## src/rtl/store_buffer_pkg.sv

```systemverilog
// Shared drain-FSM encoding and address slicing constants for the store buffer.
package store_buffer_pkg;

   // Byte-offset bits dropped from every word address.
   localparam int WORD_LSB = 2;

   localparam logic [0:0] SB_IDLE = 1'b0;
   localparam logic [0:0] SB_REQ  = 1'b1;

endpackage

```

## src/rtl/sb_fwd_match.sv

```systemverilog
// Youngest-match selector over the live buffer entries; purely combinational.
// Latency: 0 cycles. Backpressure: none; the result is valid every cycle.
module sb_fwd_match
   import store_buffer_pkg::*;
#(
   parameter int DEPTH = 4,
   parameter int PTRW  = 2,
   parameter int AW    = 30
) (
   input  logic [PTRW-1:0]            head,
   input  logic [PTRW:0]              count,
   input  logic [DEPTH-1:0][AW-1:0]   entry_addr,
   input  logic [AW-1:0]              load_addr,
   output logic                       hit,
   output logic [PTRW-1:0]            hit_idx
);

   // Walk oldest to youngest; a later match overrides so the youngest wins.
   // Pointer sums are PTRW bits wide, so wrap comes for free with power-of-two DEPTH.
   always_comb begin
      hit     = 1'b0;
      hit_idx = '0;
      for (int k = 0; k < DEPTH; k++) begin
         if (((PTRW+1)'(k) < count) && (entry_addr[head + PTRW'(k)] == load_addr)) begin
            hit     = 1'b1;
            hit_idx = head + PTRW'(k);
         end
      end
   end

endmodule

```

## src/rtl/store_buffer.sv

```systemverilog
// In-order posted-write buffer with youngest-store load forwarding.
// Latency: store to mem_req 1 cycle. Backpressure: Full stalls the core; drain waits on mem_ack.
module store_buffer
   import store_buffer_pkg::*;
#(
   parameter  int WIDTH = 32,
   parameter  int DEPTH = 4,
   localparam int PTRW  = $clog2(DEPTH)
) (
   input  logic             clk,
   input  logic             reset,
   input  logic             MemWrite,
   input  logic [WIDTH-1:0] DataAdr,
   input  logic [WIDTH-1:0] WriteData,
   output logic [WIDTH-1:0] ReadData,
   output logic             Full,
   output logic             Empty,
   output logic             mem_req,
   output logic [WIDTH-1:0] mem_addr,
   output logic [WIDTH-1:0] mem_wdata,
   input  logic             mem_ack,
   output logic [WIDTH-1:0] mem_raddr,
   input  logic [WIDTH-1:0] mem_rdata
);

   localparam int AW = WIDTH - WORD_LSB;

   logic [DEPTH-1:0][AW-1:0]    ent_addr;
   logic [DEPTH-1:0][WIDTH-1:0] ent_dat;
   logic [PTRW-1:0]             head;
   logic [PTRW-1:0]             tail;
   logic [PTRW:0]               count;
   logic [PTRW:0]               count_nxt;
   logic [0:0]                  state;
   logic [0:0]                  state_nxt;
   logic                        enq;
   logic                        deq;
   logic                        fwd_hit;
   logic [PTRW-1:0]             fwd_idx;
   logic                        unused_lsb;

   assign unused_lsb = ^DataAdr[WORD_LSB-1:0];

   assign Full    = (count == (PTRW+1)'(DEPTH));
   assign Empty   = (count == '0);
   assign enq     = MemWrite && !Full;
   // count is never zero in SB_REQ, so an ack there always retires a real entry.
   assign deq     = (state == SB_REQ) && mem_ack;
   assign mem_req = (state == SB_REQ);

   always_comb begin
      count_nxt = count;
      if (enq && !deq) begin
         count_nxt = count + (PTRW+1)'(1);
      end else if (!enq && deq) begin
         count_nxt = count - (PTRW+1)'(1);
      end
   end

   // Deciding on the post-edge count lets a store into an empty buffer request next cycle.
   always_comb begin
      state_nxt = state;
      case (state)
         SB_IDLE: if (count_nxt != '0) state_nxt = SB_REQ;
         SB_REQ:  if (count_nxt == '0) state_nxt = SB_IDLE;
         default: state_nxt = SB_IDLE;
      endcase
   end

   always_ff @(posedge clk or posedge reset) begin
      if (reset) begin
         head  <= '0;
         tail  <= '0;
         count <= '0;
         state <= SB_IDLE;
      end else begin
         if (enq) begin
            tail <= tail + PTRW'(1);
         end
         if (deq) begin
            head <= head + PTRW'(1);
         end
         count <= count_nxt;
         state <= state_nxt;
      end
   end

   // Payload storage carries no reset; only the pointers define which entries are live.
   always_ff @(posedge clk) begin
      if (enq) begin
         ent_addr[tail] <= DataAdr[WIDTH-1:WORD_LSB];
         ent_dat[tail]  <= WriteData;
      end
   end

   assign mem_addr  = {ent_addr[head], {WORD_LSB{1'b0}}};
   assign mem_wdata = ent_dat[head];
   assign mem_raddr = {DataAdr[WIDTH-1:WORD_LSB], {WORD_LSB{1'b0}}};

   sb_fwd_match #(
      .DEPTH (DEPTH),
      .PTRW  (PTRW),
      .AW    (AW)
   ) u_fwd (
      .head       (head),
      .count      (count),
      .entry_addr (ent_addr),
      .load_addr  (DataAdr[WIDTH-1:WORD_LSB]),
      .hit        (fwd_hit),
      .hit_idx    (fwd_idx)
   );

   assign ReadData = fwd_hit ? ent_dat[fwd_idx] : mem_rdata;

endmodule
```

## config.mk

```make
export PLATFORM = ihp-sg13g2
export DESIGN_NAME = store_buffer
export DESIGN_NICKNAME = d
export VERILOG_FILES = /design/src/rtl/store_buffer_pkg.sv /design/src/rtl/sb_fwd_match.sv /design/src/rtl/store_buffer.sv
export SDC_FILE = /design/constraint.sdc
export NUM_CORES = 1
export LEC_CHECK = 0
export BUFFER_PORTS_ARGS = -buffer_cell sg13g2_buf_4
export CAP_MARGIN = 20
export CORE_ASPECT_RATIO = 0.8
export CORE_UTILIZATION = 62
export CTS_BUF_LIST = sg13g2_buf_4 sg13g2_buf_8
export DETAILED_ROUTE_END_ITERATION = 6
export PLACE_DENSITY_LB_ADDON = 0.1
export SLEW_MARGIN = 5
export SYNTH_ARGS = -nofsm -noshare
export SYNTH_HDL_FRONTEND = slang
export SYNTH_SLANG_ARGS = --single-unit
export TNS_END_PERCENT = 100
```

## constraint.sdc

```tcl
create_clock -name clk -period 3.2 [get_ports clk]
set_input_delay 0.64 -clock clk [delete_from_list [all_inputs] [get_ports clk]]
set_output_delay 0.64 -clock clk [all_outputs]
set_load 0.02 [all_outputs]
```

## ihp-sg13g2_excerpts/config.mk

```make
# Excerpt of ihp-sg13g2/config.mk
# The design's config.mk overrides what is set with ?=.
export DONT_USE_CELLS += \
sg13g2_lgcp_1 \
sg13g2_sighold \
sg13g2_slgcp_1 \
sg13g2_dfrbp_2
export MIN_ROUTING_LAYER    ?= Metal2
export MAX_ROUTING_LAYER    ?= Metal5
```

## ihp-sg13g2_excerpts/tech.lef

```lef
# Excerpt of ihp-sg13g2/lef/sg13g2_tech.lef
LAYER Metal2
  TYPE ROUTING ;
  DIRECTION VERTICAL ;
  PITCH 0.48 ;
  WIDTH 0.20 ;
END Metal2
LAYER Metal3
  TYPE ROUTING ;
  DIRECTION HORIZONTAL ;
  PITCH 0.42 ;
  WIDTH 0.20 ;
END Metal3
LAYER Metal4
  TYPE ROUTING ;
  DIRECTION VERTICAL ;
  PITCH 0.48 ;
  WIDTH 0.20 ;
END Metal4
LAYER Metal5
  TYPE ROUTING ;
  DIRECTION HORIZONTAL ;
  PITCH 0.42 ;
  WIDTH 0.20 ;
END Metal5
# Excerpt of ihp-sg13g2/lef/sg13g2_stdcell.lef
SITE CoreSite
  CLASS CORE ;
  SIZE 0.48 BY 3.78 ;
END CoreSite
```

## ihp-sg13g2_excerpts/setRC.tcl

```tcl
# Excerpt of ihp-sg13g2/setRC.tcl
# Resistance in kohm and capacitance in pF, per um of wire. Final timing uses extracted values instead.
set_layer_rc -layer Metal2 -resistance 2.53519E-03 -capacitance 1.69121E-04
set_layer_rc -layer Metal3 -resistance 1.54329E-03 -capacitance 1.82832E-04
set_layer_rc -layer Metal4 -resistance 6.31424E-04 -capacitance 1.66454E-04
set_layer_rc -layer Metal5 -resistance 6.84051E-04 -capacitance 8.57431E-05
set_wire_rc -signal -resistance 2.07259E-03 -capacitance 1.73072E-04
set_wire_rc -clock -resistance 2.48603E-03 -capacitance 1.44812E-04
```

## ihp-sg13g2_excerpts/cells.lib

```liberty
/* An excerpt, not the whole library; the values are those that the flow read. It holds, for a
   selection of cell families, the type with the most instances after synthesis of run 1. It also
   covers part of the worst setup path after layout of run 1. Some of that path's arcs have their
   delay table, with only the index points near the path's slews and loads. Where several tables fit
   an arc's edges, the slowest sets its delay; tables that set no delay on this path are left out.
   The other tables are samples, cut to their first index points. Everything else is left out. */
/* ihp-sg13g2/lib/sg13g2_stdcell_typ_1p20V_25C.lib */
library (sg13g2_stdcell_typ_1p20V_25C) {
  delay_model : table_lookup;
  capacitive_load_unit (1,pf);
  leakage_power_unit : "1pW";
  time_unit : "1ns";
  voltage_unit : "1V";
  nom_temperature : 25;
  nom_voltage : 1.2;
  operating_conditions (sg13g2_stdcell_typ_1p20V_25C) {
    process : 1;
    temperature : 25;
    voltage : 1.2;
  }
  lu_table_template (TIMING_DELAY_7x7ds1) {
    variable_1 : input_net_transition;
    variable_2 : total_output_net_capacitance;
  }
  power_lut_template (passive_POWER_7x1ds1) {
    variable_1 : input_transition_time;
  }
  cell (sg13g2_a21oi_2) {
    area : 14.5152;
    pin (Y) {
      direction : "output";
      function : "!((A1*A2)+B1)";
      timing () {
        related_pin : "A1";
        timing_sense : negative_unate;
        timing_type : combinational;
        cell_fall (TIMING_DELAY_7x7ds1) {
          index_1 ("0.0186, 0.0966, 0.174");
          index_2 ("0.001, 0.0468");
          values ( \
            "0.0360945, 0.133629", \
            "0.0637239, 0.17566", \
            "0.0806653, 0.212489" \
          );
        }
      }
    }
    pin (A1) {
      direction : "input";
      capacitance : 0.00581304;
      rise_capacitance : 0.00575811;
      fall_capacitance : 0.00586796;
    }
    pin (A2) {
      direction : "input";
      capacitance : 0.00608028;
      rise_capacitance : 0.00617136;
      fall_capacitance : 0.0059892;
    }
    pin (B1) {
      direction : "input";
      capacitance : 0.00564011;
      rise_capacitance : 0.00578165;
      fall_capacitance : 0.00549856;
    }
  }
  cell (sg13g2_buf_1) {
    area : 7.2576;
    cell_leakage_power : 110.317;
    pin (X) {
      direction : "output";
      function : "A";
    }
    pin (A) {
      direction : "input";
      capacitance : 0.00226339;
      rise_capacitance : 0.00229273;
      fall_capacitance : 0.00223405;
    }
  }
  cell (sg13g2_buf_8) {
    area : 23.5872;
    pin (X) {
      direction : "output";
      function : "A";
      timing () {
        related_pin : "A";
        timing_sense : positive_unate;
        timing_type : combinational;
        cell_rise (TIMING_DELAY_7x7ds1) {
          index_1 ("0.0186, 0.0966, 0.174, 0.3294");
          index_2 ("0.001, 0.1872, 0.312");
          values ( \
            "0.0558704, 0.128711, 0.172578", \
            "0.0936785, 0.167695, 0.211413", \
            "0.118276, 0.194256, 0.23788", \
            "0.153844, 0.234287, 0.277558" \
          );
        }
      }
    }
    pin (A) {
      direction : "input";
      capacitance : 0.00856578;
      rise_capacitance : 0.00870885;
      fall_capacitance : 0.00842272;
    }
  }
  cell (sg13g2_dfrbpq_1) {
    area : 48.9888;
    cell_leakage_power : 510.516;
    pin (Q) {
      direction : "output";
      function : "IQ";
    }
    pin (CLK) {
      direction : "input";
      capacitance : 0.00276968;
      rise_capacitance : 0.00296935;
      fall_capacitance : 0.00253673;
      internal_power () {
        rise_power (passive_POWER_7x1ds1) {
          index_1 ("0.0186, 0.0966");
          values ( \
            "0.0110468, 0.0106605" \
          );
        }
      }
    }
    pin (D) {
      direction : "input";
      capacitance : 0.00141962;
      rise_capacitance : 0.00140953;
      fall_capacitance : 0.00142972;
    }
    pin (RESET_B) {
      direction : "input";
      capacitance : 0.00508666;
      rise_capacitance : 0.00509659;
      fall_capacitance : 0.00507838;
    }
    ff (IQ,IQN) {
      clear : "RESET_B'";
      clocked_on : "CLK";
      next_state : "D";
    }
  }
  cell (sg13g2_mux2_1) {
    area : 18.144;
    cell_leakage_power : 246.339;
    pin (X) {
      direction : "output";
      function : "(!S*A0)+(S*A1)";
      timing () {
        related_pin : "A0";
        timing_sense : positive_unate;
        timing_type : combinational;
        cell_fall (TIMING_DELAY_7x7ds1) {
          index_1 ("0.0186, 0.0966");
          index_2 ("0.001, 0.0234");
          values ( \
            "0.0971854, 0.171616", \
            "0.128783, 0.204304" \
          );
        }
      }
    }
    pin (A0) {
      direction : "input";
      capacitance : 0.00278055;
      rise_capacitance : 0.00282301;
      fall_capacitance : 0.00273808;
    }
    pin (A1) {
      direction : "input";
      capacitance : 0.00288461;
      rise_capacitance : 0.0029269;
      fall_capacitance : 0.00284232;
    }
    pin (S) {
      direction : "input";
      capacitance : 0.00505031;
      rise_capacitance : 0.00509659;
      fall_capacitance : 0.00500403;
    }
  }
  cell (sg13g2_nand2b_2) {
    area : 14.5152;
    pin (Y) {
      direction : "output";
      function : "!(!A_N*B)";
      timing () {
        related_pin : "A_N";
        timing_sense : positive_unate;
        timing_type : combinational;
        cell_rise (TIMING_DELAY_7x7ds1) {
          index_1 ("0.0186, 0.0966");
          index_2 ("0.001, 0.0468");
          values ( \
            "0.0679004, 0.13623", \
            "0.107314, 0.176272" \
          );
        }
      }
    }
    pin (A_N) {
      direction : "input";
      capacitance : 0.00219968;
      rise_capacitance : 0.00223209;
      fall_capacitance : 0.00216728;
    }
    pin (B) {
      direction : "input";
      capacitance : 0.00561566;
      rise_capacitance : 0.00570838;
      fall_capacitance : 0.00552294;
    }
  }
  cell (sg13g2_nor4_2) {
    area : 21.7728;
    pin (Y) {
      direction : "output";
      function : "!(A+B+C+D)";
      timing () {
        related_pin : "B";
        timing_sense : negative_unate;
        timing_type : combinational;
        cell_rise (TIMING_DELAY_7x7ds1) {
          index_1 ("0.0966, 0.174");
          index_2 ("0.001, 0.0468");
          values ( \
            "0.131772, 0.407908", \
            "0.148284, 0.429142" \
          );
        }
      }
    }
    pin (A) {
      direction : "input";
      capacitance : 0.00575888;
      rise_capacitance : 0.00569235;
      fall_capacitance : 0.0058254;
    }
    pin (B) {
      direction : "input";
      capacitance : 0.00571716;
      rise_capacitance : 0.00569981;
      fall_capacitance : 0.0057345;
    }
    pin (C) {
      direction : "input";
      capacitance : 0.00567206;
      rise_capacitance : 0.00570015;
      fall_capacitance : 0.00564397;
    }
    pin (D) {
      direction : "input";
      capacitance : 0.00553397;
      rise_capacitance : 0.00571868;
      fall_capacitance : 0.00534926;
    }
  }
  cell (sg13g2_xnor2_1) {
    area : 14.5152;
    pin (Y) {
      direction : "output";
      function : "!(A^B)";
      timing () {
        related_pin : "A";
        timing_sense : positive_unate;
        timing_type : combinational;
        when : "B";
        cell_fall (TIMING_DELAY_7x7ds1) {
          index_1 ("0.0186, 0.0966");
          index_2 ("0.001, 0.0234");
          values ( \
            "0.071193, 0.16795", \
            "0.106734, 0.203694" \
          );
        }
      }
    }
    pin (A) {
      direction : "input";
      capacitance : 0.00562179;
      rise_capacitance : 0.00565498;
      fall_capacitance : 0.0055886;
    }
    pin (B) {
      direction : "input";
      capacitance : 0.00508831;
      rise_capacitance : 0.00510961;
      fall_capacitance : 0.00506701;
    }
  }
}
```

### After elaboration in Yosys (flattened, before gate mapping)

Index checks and enable logic that the tools add are counted.

| storage, ports and cells | value |
|---|---|
| register bits | 256 |
| input port bits | 100 |
| output and inout port bits | 131 |
| logic and storage cells | 82 |

| operators by class | value |
|---|---|
| add/sub/neg operators | 6 |
| order comparisons | 11 |
| equal/unequal tests | 5 |
| muxes and demuxes | 32 |
| bitwise gates (word level) | 1 |
| reductions and logical operators | 15 |

Operator list:

| kind | number |
|---|---|
| $bmux 30 s2 | 4 |
| $mux 30 | 5 |
| $bmux 32 s2 | 2 |
| $bwmux 128 | 1 |
| $mux 32 | 4 |
| $bwmux 120 | 1 |
| $eq 30x30->1 | 4 |
| $demux 32 s2 | 1 |
| $demux 30 s2 | 1 |
| $lt 2x3->1 const B | 6 |
| $logic_and 1x1->1 | 9 |
| $mux 2 | 4 |
| $logic_not 3->1 | 2 |
| $lt 1x3->1 const A | 2 |
| $lt 2x3->1 const A | 2 |
| $mux 1 | 6 |
| $mux 3 | 2 |
| $add 2x1->2 const B | 2 |
| $add 2x2->2 const B | 2 |
| $add 3x1->3 const B | 1 |
| $eq 3x3->1 const B | 1 |
| $logic_not 1->1 | 3 |
| $reduce_bool 3->1 | 1 |
| $sub 3x1->3 const B | 1 |
| other kinds (3) | 3 |

### Logic depth before layout (Yosys ltp)

Gate-level depths: netlist of run 1.

| depth | value |
|---|---|
| word-level depth | 11 |
| gate-level depth with buffers | 17 |
| depth with buffers taken out | 11 |

### Modules after synthesis

From an unflattened synthesis of run 1, not the netlist that was laid out.

| second synthesis, totals | value |
|---|---|
| cell total of the unflattened synthesis | 1375 |
| area total of the unflattened synthesis | 31573.4 um^2 |

By module, submodules not included:

| module | times used | cells an instance | area an instance (um^2) | seq. area each (um^2) |
|---|---|---|---|---|
| store_buffer | 1 | 768 | 23113.6 | 12541.1 |
| sb_fwd_match | 1 | 607 | 8459.8 | 0.0 |

### Least setup slack after synthesis of run 1

OpenSTA, ideal clock, no wires.

| path | value |
|---|---|
| kind | input port to output port |
| start point | input DataAdr[28] |
| end point | output ReadData[10] |
| data arrival time | 2.443 ns |
| data required time | 2.560 ns |
| slack | 0.117 ns |
| cell stages on the path | 15 |
| buffers on the path | 4 |
| cell sequence | buf_1 inv_1 and2_1 nor4_1 nand4_1 a221oi_1 nand4_1 buf_4 or2_1 buf_8 buf_4 mux2_1 nand4_1 mux2_1 mux2_1 |

| between the ends | value |
|---|---|
| cells in the longest elaborated chain, start to end | 9 |
| elaborated cells on any way between the ends | 19 |
| those cells by class | eq/ne: 4; mux: 11; reduce/logical: 4 |

Ends and longest elaborated chain:

| what | line | source |
|---|---|---|
| from (decl) | store_buffer.sv:13 | `input logic [WIDTH-1:0] DataAdr,` |
| $eq 30x30->1 | sb_fwd_match.sv:24 | `if (((PTRW+1)'(k) < count) && (entry_addr[head + PTRW'(k)] == load_addr)) begin` |
| $logic_and 1x1->1 | sb_fwd_match.sv:24 |  |
| $mux 2 (4 in a row) | sb_fwd_match.sv:24 |  |
| $bmux 32 s2 | store_buffer.sv:113 | `assign ReadData = fwd_hit ? ent_dat[fwd_idx] : mem_rdata;` |
| $mux 32 (implied by the code) | store_buffer.sv:113 |  |
| $mux 32 * | store_buffer.sv:113 |  |
| to (decl) | store_buffer.sv:15 | `output logic [WIDTH-1:0] ReadData,` |

Mark *: on every way between the ends. The rest lies on a longest branch, timed or not. The select of a mux whose other input is x is not followed.

### Worst setup path in the final report of run 1

| path | value |
|---|---|
| start point | register head[0] |
| end point | output ReadData[28] |

| between the ends | value |
|---|---|
| cells in the longest elaborated chain, start to end | 11 |
| elaborated cells on any way between the ends | 30 |
| those cells by class | add/sub: 3; eq/ne: 4; mux: 19; reduce/logical: 4 |

Ends and longest elaborated chain:

| what | line | source |
|---|---|---|
| from (decl) | store_buffer.sv:30 | `logic [PTRW-1:0] head;` |
| from (signal assigned) | store_buffer.sv:81 | `head <= head + PTRW'(1);` |
| $add 2x1->2 or $bmux 30 s2 (tied branches) | sb_fwd_match.sv:24, sb_fwd_match.sv:26 |  |
| $bmux 30 s2 or $mux 30 (tied branches) | sb_fwd_match.sv:24 |  |
| $mux 30 (implied by the code) or $eq 30x30->1 (tied branches) | sb_fwd_match.sv:24 |  |
| $eq 30x30->1 or $logic_and 1x1->1 (tied branches) | sb_fwd_match.sv:24 |  |
| $logic_and 1x1->1 or $mux 2 (tied branches) | sb_fwd_match.sv:24 |  |
| $mux 2 (3 in a row) | sb_fwd_match.sv:24 |  |
| $bmux 32 s2 | store_buffer.sv:113 |  |
| $mux 32 (implied by the code) | store_buffer.sv:113 |  |
| $mux 32 * | store_buffer.sv:113 |  |

Marked as above.

### The excerpt's cells in the synthesized netlist of run 1

Cells by type:

| cell | number | area (um^2) |
|---|---|---|
| mux2_1 | 430 | 7801.9 |
| dfrbpq_1 | 256 | 12541.1 |
| buf_1 | 184 | 1335.4 |
| xnor2_1 | 81 | 1175.7 |
| buf_8 | 26 | 613.3 |
| nor4_2 | 3 | 65.3 |
| a21oi_2 | 1 | 14.5 |
| types not in the excerpt (31) | 1003 | 12610.0 |
| all cells | 1984 | 36157.3 |

### Cell delays on the worst setup path of the routed design of run 1

Extracted parasitics: loads include the wires, and delays are computed at the effective capacitance, not at the whole load.

| launch | value |
|---|---|
| kind | flip-flop to output port |
| launch clock arrival | 0.2951 ns |

Arcs:

| cell | pins | edges | input wire delay (ns) | slew at the input (ns) | load capacitance (pF) | arc delay (ns) |
|---|---|---|---|---|---|---|
| dfrbpq_2 | CLK to Q | rise to rise | 0.0000 | 0.0321 | 0.0267 | 0.2140 |
| buf_8 | A to X | rise to rise | 0.0004 | 0.0656 | 0.0833 | 0.1082 |
| buf_16 | A to X | rise to rise | 0.0063 | 0.0560 | 0.0484 | 0.0831 |
| buf_8 | A to X | rise to rise | 0.0015 | 0.0270 | 0.0335 | 0.0725 |
| buf_8 | A to X | rise to rise | 0.0005 | 0.0294 | 0.0185 | 0.0680 |
| mux4_1 | S0 to X | rise to fall | 0.0002 | 0.0229 | 0.0132 | 0.2411 |
| xnor2_1 | A to Y | fall to fall | 0.0002 | 0.0694 | 0.0146 | 0.1532 |
| nor4_2 | B to Y | fall to rise | 0.0003 | 0.1040 | 0.0289 | 0.3017 |
| nand4_1 | A to Y | rise to fall | 0.0009 | 0.2934 | 0.0061 | 0.1734 |
| buf_2 | A to X | fall to fall | 0.0001 | 0.1399 | 0.0122 | 0.1263 |
| nor4_2 | A to Y | fall to rise | 0.0002 | 0.0349 | 0.0158 | 0.2054 |
| buf_1 | A to X | rise to rise | 0.0002 | 0.1979 | 0.0032 | 0.1149 |
| nand2b_2 | A_N to Y | rise to rise | 0.0000 | 0.0302 | 0.0106 | 0.0881 |
| a21oi_2 | A1 to Y | rise to fall | 0.0002 | 0.0387 | 0.0055 | 0.0531 |
| o21ai_1 | A1 to Y | fall to rise | 0.0000 | 0.0452 | 0.0121 | 0.1551 |
| buf_8 | A to X | rise to rise | 0.0002 | 0.1510 | 0.1034 | 0.1514 |
| buf_16 | A to X | rise to rise | 0.0016 | 0.0664 | 0.0647 | 0.0914 |
| mux2_2 | S to X | rise to fall | 0.0002 | 0.0310 | 0.0176 | 0.1937 |
| mux2_1 | A0 to X | fall to fall | 0.0005 | 0.0582 | 0.0099 | 0.1429 |
| buf_8 | A to X | fall to fall | 0.0001 | 0.0536 | 0.0249 | 0.0881 |

| at the end point | value |
|---|---|
| data arrival time | 3.1347 ns |
| data required time | 2.5600 ns |
| slack | -0.5747 ns |

==> results of run 1 <==
==> flip-flops by register name, indices dropped and copies added, names as in the netlist <==
signal    count
tail          2
mem_req       1
count         3
ent_addr    120
ent_dat     128
head          2
==> timing repair <==
item	4_1_cts	5_1_grt
gates resized for setup	32	36
pin swaps	15	23
setup buffers	13	13
hold endpoints to repair	0	0
gates cloned	0	0
setup endpoints to repair	32	32
==> layout make-up <==
type	count	area [um2]
sequential	256	12500
multi-input combinational	1414	20300
clock buffer	49	1160
timing repair buffer	710	8550
tie	252	1830
fill	2310	12400
clock inverter	3	23.6
inverter	35	198
==> cells by family after synthesis <==
group,after synthesis,synth area share (%)
AND/OR/NAND/NOR,646,17.5
multiplexers,514,29.9
buffers and inverters,312,9.41
flip-flops,256,34.7
AO/OA/AOI/OAI,165,4.86
XOR/XNOR,89,3.57
other,2,0.0401
==> power groups by stage <==
stage	sequential [uW]	clock [uW]	combinational [uW]
global route	7820	2150	12300
global placement	7550	0	10900
CTS	7630	2020	11300
floorplan	7080	0	8040
finish	7670	2020	11700
detailed placement	7670	0	11200
==> worst max-delay path: stages, from the launching register on <==
cell and delay (ns):
dfrbpq_2 0.21, buf_8 0.11, buf_16 0.08, buf_8 0.07, buf_8 0.07, mux4_1 0.24, xnor2_1 0.15, nor4_2 0.30
nand4_1 0.17, buf_2 0.13, nor4_2 0.21, buf_1 0.11, nand2b_2 0.09, a21oi_2 0.05, o21ai_1 0.16, buf_8 0.15
buf_16 0.09, mux2_2 0.19, mux2_1 0.14, buf_8 0.09
==> worst paths after layout <==
kind | end | slack [ns] | cells past startpoint
setup / recovery | ReadData[28] | -0.57 | 19
hold / removal | ent_addr[98]$_DFFE_PP_ | 0.30 | 2
setup reg to reg | ent_addr[22]$_DFFE_PP_ | 1.10 | 7
hold reg to reg | ent_addr[98]$_DFFE_PP_ | 0.30 | 2
max in group asynchronous | head[1]$_DFFE_PP0P_ | 2.46 | 2
min in group asynchronous | head[0]$_DFFE_PP0P_ | 0.71 | 2
==> placed cells by master, fill, tap and decap left out, drive strengths merged, types with 23 or more instances in the layout <==
cell type,n
nand4,84
a22oi,50
nand2,111
nand2b,41
xnor2,81
or2,24
mux2,440
o21ai,49
nand3b,129
a21o,34
inv,38
and2,82
nor4,23
dfrbpq,256
a21oi,24
nor2b,36
nor2,46
nand3,50
mux4,74
tiehi,248
buf,759
==> metrics by stage <==
stage / utilization (%) / std cells / total power (uW) / setup TNS (ns) / setup slack [ns]
floorplan: - / 2234 / 15100 / 0 / 0.117
global placement: 75.1 / 2641 / 18500 / -6.06 / -0.218
detailed placement: 75.1 / 2642 / 18800 / -10.52 / -0.364
CTS: 77.8 / 2707 / 21000 / -15.43 / -0.520
global route: 78.3 / 2719 / 22300 / -21.85 / -0.718
finish: 78.3 / 2719 / 21400 / -17.11 / -0.575
==> cell usage after synthesis <==
cell      count
dfrbpq_1    256
or3_1         2
and2_1       82
nor3_1        8
buf_16       15
mux2_1      430
and4_1        4
a21oi_1      23
mux4_1       74
nor4_1       20
or4_1         4
nor2b_1      36
nand3_1      50
nor2_1       46
a21o_1       34
a22oi_1      50
buf_1       184
o21ai_1      49
buf_8        26
xor2_1        8
mux2_2       10
inv_4         1
and3_1        2
inv_2         1
tiehi         1
xnor2_1      81
nand2b_1     41
nand3b_1    129
buf_4        19
or2_1        24
nor4_2        3
buf_2        33
a221oi_1      8
inv_1        33
nand2_1     111
a21oi_2       1
tielo         1
nand4_1      84
==> metal layers <==
metal   up-vias  share of wire [%]  global-route usage (%)
Metal1     8572                  -                       -
Metal5        -                1.4                   0.777
Metal2     7993                 48                    33.0
Metal3      659                 47                    24.6
Metal4       65                4.3                   0.391
==> impl_metrics.yaml, run 1 <==
status:
  status: "finished with violations"
  violations: "setup timing"
route:
  routedWlPerCell_um: 32.0
  initialDrtViolationCount: 1328
  wl_metal2_um: 41400
  wl_metal4_um: 3770
  ant_nets: 0
  wl_metal3_um: 40500
  firstDrtPassIters: 6
  vias: 17300
  drc: 0
  vias_per_cell: 6.36
  wirelength_um: 86900
timing:
  fin_crit_sh_pct: 118
  slew_viol_final: 0
  whs_ns: 0.305
  min_period_ns: 3.77
  finClkSkew_ns: 0.00799
  setup_violations: 32
  drv_fanout: 0
  finalHoldViolations: 0
  slew_headroom_pct: 74.2
  rsz0062_at_grt: "yes"
  fin_ws_ns: -0.575
  tightest_slew_ns: 0.648
  fmax_ghz: 0.265
floorplan:
  start_util_pct: 63.4
  nWellTaps: 0
  rows: 56
  die_h_um: 251
  die_w_um: 305
  io_pins: 231
  die_area_um2: 76600
  fp.coreArea_um2: 57000
placement:
  io_buffers: 224
  placed_area_um2: 42800
  post-dp-hpwl_um: 69700
  gp_congestion: 0.585
clock_tree:
  cts_tree: "done"
  cts_root_buffer: "buf_8"
  numCtsBuffers: 42
  clockBufferDepth: 3
  ctsHoldBuffers: 0
  clock_latency_ns: 0.30
  cts_sinks: 256
  clk_pin_slew_ns: 0.03
  cts-htree-levels: 3
global_route:
  first_global_vias: 17600
  track_usage_pct: 14.5
  antenna_found_initial: 0
  grt_pass1_wl_um: 130000
  grt.overflow.total: 0
  grt_start_max_net_pins: 9
synth:
  synth_area_leaders: "dfrbpq_1 35%, mux2_1 22%, mux4_1 7.8%"
  synth_top_area_share_pct: 34.7
  synth.avg_cell_area_um2: 18.2
  synth-seq-area-share_pct: 34.7
  ys_ff_latch: 256
  synthCells: 1984
  yosys_warnings: 1
  synth.distinct_cells: 38
  yosysTopAreaCell: "dfrbpq_1"
  synthesis.area_um2: 36200
worst_setup_path:
  rr_startpoint: "count[0]$_DFF_PP0_"
  crit_fanout: 8
  crit_required_ns: 2.56
  worstSetupStartpointType: "register"
  path_class: "reg2out"
  startpoint: "head[0]$_DFFE_PP0P_"
  arrival_ns: 3.13
  cp-end-kind: "output port"
min_path:
  holdCritPathClass: "reg2reg"
  worstHoldStart: "ent_addr[98]$_DFFE_PP_"
final_layout:
  area_delta_synth_final_pct: 23.4
  drive_above_1_share_pct: 18.1
  nets: 2811
  antenna_cells: 0
  final_area_um2: 44600
power:
  p_leak_uw: 1.14
  combPwrFrac_pct: 54.6
  ir_worst_vdd_uv: 16900
  intPower_uw: 14100
  clockPowerShare_pct: 9.5
  swShare_pct: 34.0
  power_density_nw_per_um2: 478
  p_switching_uw: 7270
  pwr-share-seq_pct: 35.9
job:
  drv_cap: 0
Power figures use the tool's default switching activity.
==> run 2, diff against run 1 <==
--- a/config.mk
+++ b/config.mk
@@ -8,12 +8,13 @@
 export BUFFER_PORTS_ARGS = -buffer_cell sg13g2_buf_4
 export CAP_MARGIN = 20
 export CORE_ASPECT_RATIO = 0.8
-export CORE_UTILIZATION = 62
+export CORE_UTILIZATION = 61
 export CTS_BUF_LIST = sg13g2_buf_4 sg13g2_buf_8
 export DETAILED_ROUTE_END_ITERATION = 6
 export PLACE_DENSITY_LB_ADDON = 0.1
 export SLEW_MARGIN = 5
 export SYNTH_ARGS = -nofsm -noshare
 export SYNTH_HDL_FRONTEND = slang
+export SYNTH_HIERARCHICAL = 1
 export SYNTH_SLANG_ARGS = --single-unit
 export TNS_END_PERCENT = 100
==> run 2 against run 1 <==
The run still ends with setup timing unresolved. Clock-buffer cell count is the same. Die area shrank 9.9%. Sequential share of layout area grew 3.9 points. Final cell count shrank 24%. Worst setup slack gained 0.24 ns. Flip-flop and latch count is the same. Wire length shrank 19%. Utilization shrank 1.2 points. Power shrank 8.6%. Critical path depth shrank 1. Clock power shrank 2%. Register-to-register slack gained 0.16 ns. Critical path type unchanged. Largest cell class unchanged.
==> impl_metrics.yaml, run 2 <==
final_layout:
  largest_reg_flops: 128
  drive_above_1_share_pct: 19.6
  mostFrequentLayoutCells: "394 x mux2_1, 254 x dfrbpq_1, 248 x tiehi"
  top_register: "ent_dat"
  final_common_cell: "mux2_1"
  nets: 2149
  instances_no_fill: 2056
  antenna_cells: 0
  largestRegisters: "ent_dat x128, ent_addr x120, count x3"
  area_delta_synth_final_pct: 24.3
worst_setup_path:
  worstSetupStartpointType: "register"
  worstPathCellList: "buf_8 -> buf_8 -> buf_2 -> buf_2 -> mux2_1 -> xnor2_1 -> nor4_1 -> a21o_1 -> and4_1 -> and3_1 -> a21oi_2 -> nor3_2 -> a21o_1 -> buf_8 -> buf_16 -> mux4_1 -> mux2_1 -> buf_8"
  startpoint: "head[1]$_DFFE_PP0P_"
  path_delay_family: "buffers and inverters"
  reg2reg_slack_ns: 1.26
  arrival_ns: 2.90
  crit_slowest_cell: "dfrbpq_2"
  crit_end: "ReadData[8]"
  crit_required_ns: 2.56
  r2r_cells: 7
  reg2reg_to: "ent_dat[42]$_DFFE_PP_"
  path_depth: 18
  path_class: "reg2out"
  rr_startpoint: "count[1]$_DFF_PP0_"
  cpPeakStageDelay_ns: 0.23
  crit_path_frequent_cell: "buf_8"
  cp.buffers_inverters: 7
  crit_fanout: 8
  cp-end-kind: "output port"
min_path:
  holdCritPathClass: "reg2reg"
route:
  wl_metal3_um: 30400
  initialDrtViolationCount: 849
  wl_metal4_um: 2980
  drc: 0
  wl_metal2_um: 36500
  firstDrtPassIters: 5
  vias: 13100
  ant_nets: 0
  wirelength_um: 70200
  routedWlPerCell_um: 34.2
  vias_per_cell: 6.36
synth:
  synth_area_leaders: "dfrbpq_1 40%, mux2_1 23%, mux4_1 16%"
  synthXorXnorAreaFrac_pct: 4.60
  synthCells: 1375
  synth.distinct_cells: 38
  ys.flop_type: "dfrbpq_1"
  synth_common_cells: "395 x mux2_1, 256 x dfrbpq_1, 130 x mux4_1, 87 x xnor2_1, 67 x buf_1"
  yosys_warnings: 4
  synth_most_common_cell: "mux2_1"
  synth_top_area_share_pct: 39.7
  synth-simple-area-share_pct: 6.01
  muxShareOfSynthArea_pct: 38.5
  synthesis.area_um2: 31600
  yosysTopAreaCell: "dfrbpq_1"
  synth.avg_cell_area_um2: 23.0
  ys_ff_latch: 256
  synth_comb_area_leader: "multiplexers"
  synth-compound-area-share_pct: 3.44
  synth-seq-area-share_pct: 39.7
clock_tree:
  clockBufferDepth: 3
  clock_latency_ns: 0.29
  ctsHoldBuffers: 0
  cts_sinks: 256
  cts_root_buffer: "buf_8"
  cts-htree-levels: 3
  numCtsBuffers: 42
  clk_pin_slew_ns: 0.03
  cts_tree: "done"
timing:
  fin_ws_ns: -0.338
  tns_ns: -9.68
  finClkSkew_ns: 0.00872
  tightest_slew_ns: 0.555
  fin_crit_sh_pct: 111
  fmax_ghz: 0.283
  rsz0062_at_grt: "yes"
  finalHoldViolations: 0
  slew_viol_final: 0
  slew_headroom_pct: 77.9
  drv_fanout: 0
  min_period_ns: 3.54
  setup_violations: 32
floorplan:
  io_pins: 231
  die_area_um2: 69000
  start_util_pct: 62.1
  die_h_um: 238
  fp.coreArea_um2: 50900
  rows: 53
  nWellTaps: 0
  die_w_um: 289
global_route:
  grt.overflow.total: 0
  antenna_found_initial: 0
  first_global_vias: 13800
  grt_start_max_net_pins: 9
  grt_pass1_wl_um: 105000
  track_usage_pct: 13.1
placement:
  post-dp-hpwl_um: 56400
  pre_cts_ws_ns: -0.271
  dp.cells: 1994
  gp_congestion: 0.632
  io_buffers: 224
power:
  power_density_nw_per_um2: 498
  p_leak_uw: 1.07
  ir_worst_vdd_uv: 10100
status:
  status: "finished with violations"
  violations: "setup timing"
job:
  drv_cap: 0
[run 2: cell count changes in the layout (fill, tap and decap cells not counted), sizes merged, moves of 43 or more]
cell / previous run / this run
buf: 759 / 571
nand3b: 129 / 6
nand2: 111 / 20
and2: 82 / 9
nand4: 84 / 23
mux4: 74 / 130
mux2: 440 / 397
[run 2: how the worst min path moves through the flow]
stage	endpoint	slack, ns	depth (start not counted)	from
2_1_floorplan	tail[1]$_DFFE_PP0P_	0.29	1	tail[1]$_DFFE_PP0P_
3_3_place_gp	tail[1]$_DFFE_PP0P_	0.30	1	tail[1]$_DFFE_PP0P_
4_1_cts	tail[1]$_DFFE_PP0P_	0.32	1	tail[1]$_DFFE_PP0P_
5_1_grt	tail[1]$_DFFE_PP0P_	0.34	1	tail[1]$_DFFE_PP0P_
3_5_place_dp	tail[1]$_DFFE_PP0P_	0.31	1	tail[1]$_DFFE_PP0P_
6_report	tail[1]$_DFFE_PP0P_	0.32	1	tail[1]$_DFFE_PP0P_
[run 2: layout make-up]
type                    count  area [um2]
clock inverters             2        25.4
tie cells                 252        1830
multi-input cells         932       16700
repair buffers            522        6690
flip-flops and latches    256       12500
fillers                  1951       11600
inverters                  43         240
clock buffers              49        1160
[run 2: where the power goes]
part           internal, uW  switching, uW  total, uW
clock                  1130            847       1980
combinational          5630           4260       9890
sequential             6570           1080       7640
total                 13300           6180      19500
[run 2: metal layers]
metal / vias up / part of all wire, % / track usage, %
Metal1: 6575 / - / -
Metal2: 6056 / 52 / 32.1
Metal3: 410 / 43 / 20.8
Metal4: 27 / 4.2 / 0.652
Metal5: - / 0.52 / 0.0445
[run 2: repair_timing]
item,4_1_cts,5_1_grt
endpoints found under the setup margin,32,32
setup buffers,6,5
resized for setup,62,14
pin swaps,30,13
[run 2: logic make-up after synthesis]
group | count (synthesis)
mux | 527
other cells | 2
xor+xnor | 100
buf+inv | 185
flops | 256
compound gates | 104
simple gates | 201
[run 2: worst register-to-register path, stage delays in order, from the launching register on]
cell	delay, ns
dfrbpq_1	0.19
buf_1	0.17
nor2_2	0.09
a21oi_2	0.14
nand3b_1	0.49
buf_2	0.29
buf_1	0.25
mux2_1	0.19
[run 2: per-stage QoR]
stage          total power [uW]  hold WS [ns]  cell area, um2  util (%)
2_1_floorplan             14200         0.288           33400         -
4_1_cts                   19400         0.321           39000      76.7
3_3_place_gp              16900         0.302           37200      73.2
5_1_grt                   20400         0.345           39200      77.1
3_5_place_dp              17200         0.312           37200      73.2
6_report                  19500         0.320           39200      77.1
==> run 3, diff against run 2 <==
--- a/config.mk
+++ b/config.mk
@@ -5,10 +5,11 @@
 export SDC_FILE = /design/constraint.sdc
 export NUM_CORES = 1
 export LEC_CHECK = 0
+export ABC_AREA = 1
 export BUFFER_PORTS_ARGS = -buffer_cell sg13g2_buf_4
 export CAP_MARGIN = 20
 export CORE_ASPECT_RATIO = 0.8
-export CORE_UTILIZATION = 61
+export CORE_UTILIZATION = 35
 export CTS_BUF_LIST = sg13g2_buf_4 sg13g2_buf_8
 export DETAILED_ROUTE_END_ITERATION = 6
 export PLACE_DENSITY_LB_ADDON = 0.1
==> run 3 against run 2 <==
The run still ends with setup timing unresolved. Utilization shrank 33 points. Clock power increased by 3%. First-iteration DRC count up 2.8%. Global-route usage down 3.4 points. Register-to-register slack better by 0.19 ns. Combinational power increased by 5%. Synthesized cell count grew 97%. Clock-buffer cell count unchanged.
==> impl_metrics.yaml, run 3 <==
route:
  wl_metal2_um: 46000
  wl_metal3_um: 43100
  routedWlPerCell_um: 26.9
  wl_metal4_um: 1630
  vias: 19100
  wirelength_um: 90800
  ant_nets: 0
  vias_per_cell: 5.66
  firstDrtPassIters: 5
  initialDrtViolationCount: 873
  drc: 0
power:
  p_leak_uw: 3.57
  p_switching_uw: 7950
  power_density_nw_per_um2: 465
  swShare_pct: 40.2
  ir_worst_vdd_uv: 16200
  pwr-share-seq_pct: 36.9
  clockPowerShare_pct: 10.3
  combPwrFrac_pct: 52.8
  intPower_uw: 11800
floorplan:
  fp.coreArea_um2: 95900
  io_pins: 231
  die_w_um: 383
  die_area_um2: 120000
  start_util_pct: 35.4
  rows: 73
  die_h_um: 313
  nWellTaps: 0
synth:
  synthCells: 2703
  synth-seq-area-share_pct: 37.0
  yosys_warnings: 4
  ys_ff_latch: 256
  ys.flop_type: "dfrbpq_1"
  synth.distinct_cells: 31
  synth_area_leaders: "dfrbpq_1 37%, nand2_1 19%, o21ai_1 10%"
  synth_most_common_cell: "nand2_1"
  synth_top_area_share_pct: 37.0
  synth_common_cells: "895 x nand2_1, 386 x o21ai_1, 256 x dfrbpq_1, 199 x a21oi_1, 183 x inv_1"
  synth.avg_cell_area_um2: 12.6
  synthesis.area_um2: 33900
  yosysTopAreaCell: "dfrbpq_1"
timing:
  setup_violations: 32
  fin_ws_ns: -0.154
  fin_crit_sh_pct: 105
  finClkSkew_ns: 0.0132
  fmax_ghz: 0.298
  whs_ns: 0.278
  tightest_slew_ns: 0.435
  finalHoldViolations: 0
  drv_fanout: 0
  tns_ns: -3.40
  slew_viol_final: 0
  rsz0062_at_grt: "yes"
  slew_headroom_pct: 82.6
  min_period_ns: 3.35
final_layout:
  mostFrequentLayoutCells: "846 x nand2_1, 386 x o21ai_1, 254 x dfrbpq_1"
  nets: 3473
  fillers: 6058
  final_common_cell: "nand2_1"
  antenna_cells: 0
  drive_above_1_share_pct: 17.2
  area_delta_synth_final_pct: 25.2
  instances_no_fill: 3380
  largestRegisters: "ent_dat x128, ent_addr x120, count x3"
  regArea_um2: 12500
  final_area_um2: 42500
  top_register: "ent_dat"
  largest_reg_flops: 128
  multi_input_area_um2: 17700
worst_setup_path:
  path_class: "reg2out"
  crit_fanout: 8
  startpoint: "head[0]$_DFFE_PP0P_"
  crit_slowest_cell: "dfrbpq_2"
  reg2reg_slack_ns: 1.45
  cp.buffers_inverters: 10
  crit_path_frequent_cell: "nand2_2"
  crit_required_ns: 2.56
  arrival_ns: 2.71
  cpPeakStageDelay_ns: 0.21
  r2r_cells: 9
  rr_startpoint: "count[0]$_DFF_PP0_"
  worstSetupStartpointType: "register"
  reg2reg_to: "ent_dat[88]$_DFFE_PP_"
  cp-end-kind: "output port"
  path_delay_family: "simple AND/OR/NAND/NOR gates"
status:
  status: "finished with violations"
  violations: "setup timing"
clock_tree:
  clk_pin_slew_ns: 0.03
  clock_latency_ns: 0.32
  cts_tree: "done"
  numCtsBuffers: 42
  clockBufferDepth: 3
  ctsHoldBuffers: 0
  cts_sinks: 256
  cts_root_buffer: "buf_8"
  cts-htree-levels: 3
job:
  drv_cap: 0
global_route:
  antenna_found_initial: 0
  grt.overflow.total: 0
  first_global_vias: 19400
  grt_pass1_wl_um: 137000
  grt_start_max_net_pins: 9
  track_usage_pct: 9.69
placement:
  dp.cells: 3297
  gp_congestion: 0.510
  placed_area_um2: 39200
  io_buffers: 224
  pre_cts_ws_ns: -0.102
  post-dp-hpwl_um: 74600
min_path:
  holdCritPathClass: "reg2reg"
  holdPathStages: 1
  hold-path-endpoint: "tail[0]$_DFFE_PP0P_"
  worstHoldStart: "tail[0]$_DFFE_PP0P_"
-- run 3: changes by cell type after synthesis, sizes merged, moves of 81 or more --
cell	previous run	this run
a21oi	39	202
buf	142	223
inv	43	187
mux2	397	34
mux4	130	0
nand2	20	913
nand3	17	176
nor2	44	181
o21ai	23	386
-- run 3: worst max-delay path by stage --
stage              endpoint  slack [ns]  cells after the start
2_1_floorplan  ReadData[13]        0.46                     19
3_3_place_gp   ReadData[19]       -0.05                     23
3_5_place_dp   ReadData[26]       -0.10                     22
4_1_cts         ReadData[0]       -0.15                     22
5_1_grt         ReadData[5]       -0.39                     26
6_report        ReadData[9]       -0.15                     26
-- run 3: area by class of cell --
cell class	instances	area share (%)
multi-input combinational	2035	41.7
sequential	256	29.5
clock buffer	49	2.72
timing repair buffer	599	19.2
tie	252	4.30
clock inverter	2	0.0598
inverter	187	2.49
-- run 3: through the flow --
stage	utilization, %	power (uW)
2_1_floorplan	-	13700
3_3_place_gp	40.9	16600
3_5_place_dp	40.9	16800
4_1_cts	43.3	19400
5_1_grt	44.3	21200
6_report	44.3	19800
-- run 3: cell families (layout without fill, tap and decap cells) --
family	Yosys count	in the layout	synth area share, %
AND/OR/NAND/NOR	1304	1304	29.4
AO/OA/AOI/OAI	659	659	18.0
buffers and inverters	410	837	12.1
flip-flops	256	256	37.0
XOR/XNOR	38	38	1.63
multiplexers	34	34	1.82
other	2	252	0.0428
-- run 3: timing repair --
action / in CTS / in global routing
endpoints found under the setup margin: 32 / 32
setup buffers: 25 / 7
gates resized for setup: 140 / 130
pin swaps: 64 / 51
-- run 3: metal layers --
metal	track usage, %	part of all wire, %
Metal2	22.2	51
Metal3	17.0	48
Metal4	0.00706	1.8
Metal5	0	0.061
-- run 3: power groups by stage --
| stage | Clock, uW | Combinational [uW] | Sequential [uW] |
|---|---|---|---|
| after floorplan | 0 | 6740 | 6970 |
| after global placement | 0 | 9280 | 7280 |
| after detailed placement | 0 | 9430 | 7330 |
| after CTS | 2060 | 10100 | 7290 |
| after global routing | 2190 | 11600 | 7460 |
| final | 2030 | 10400 | 7290 |
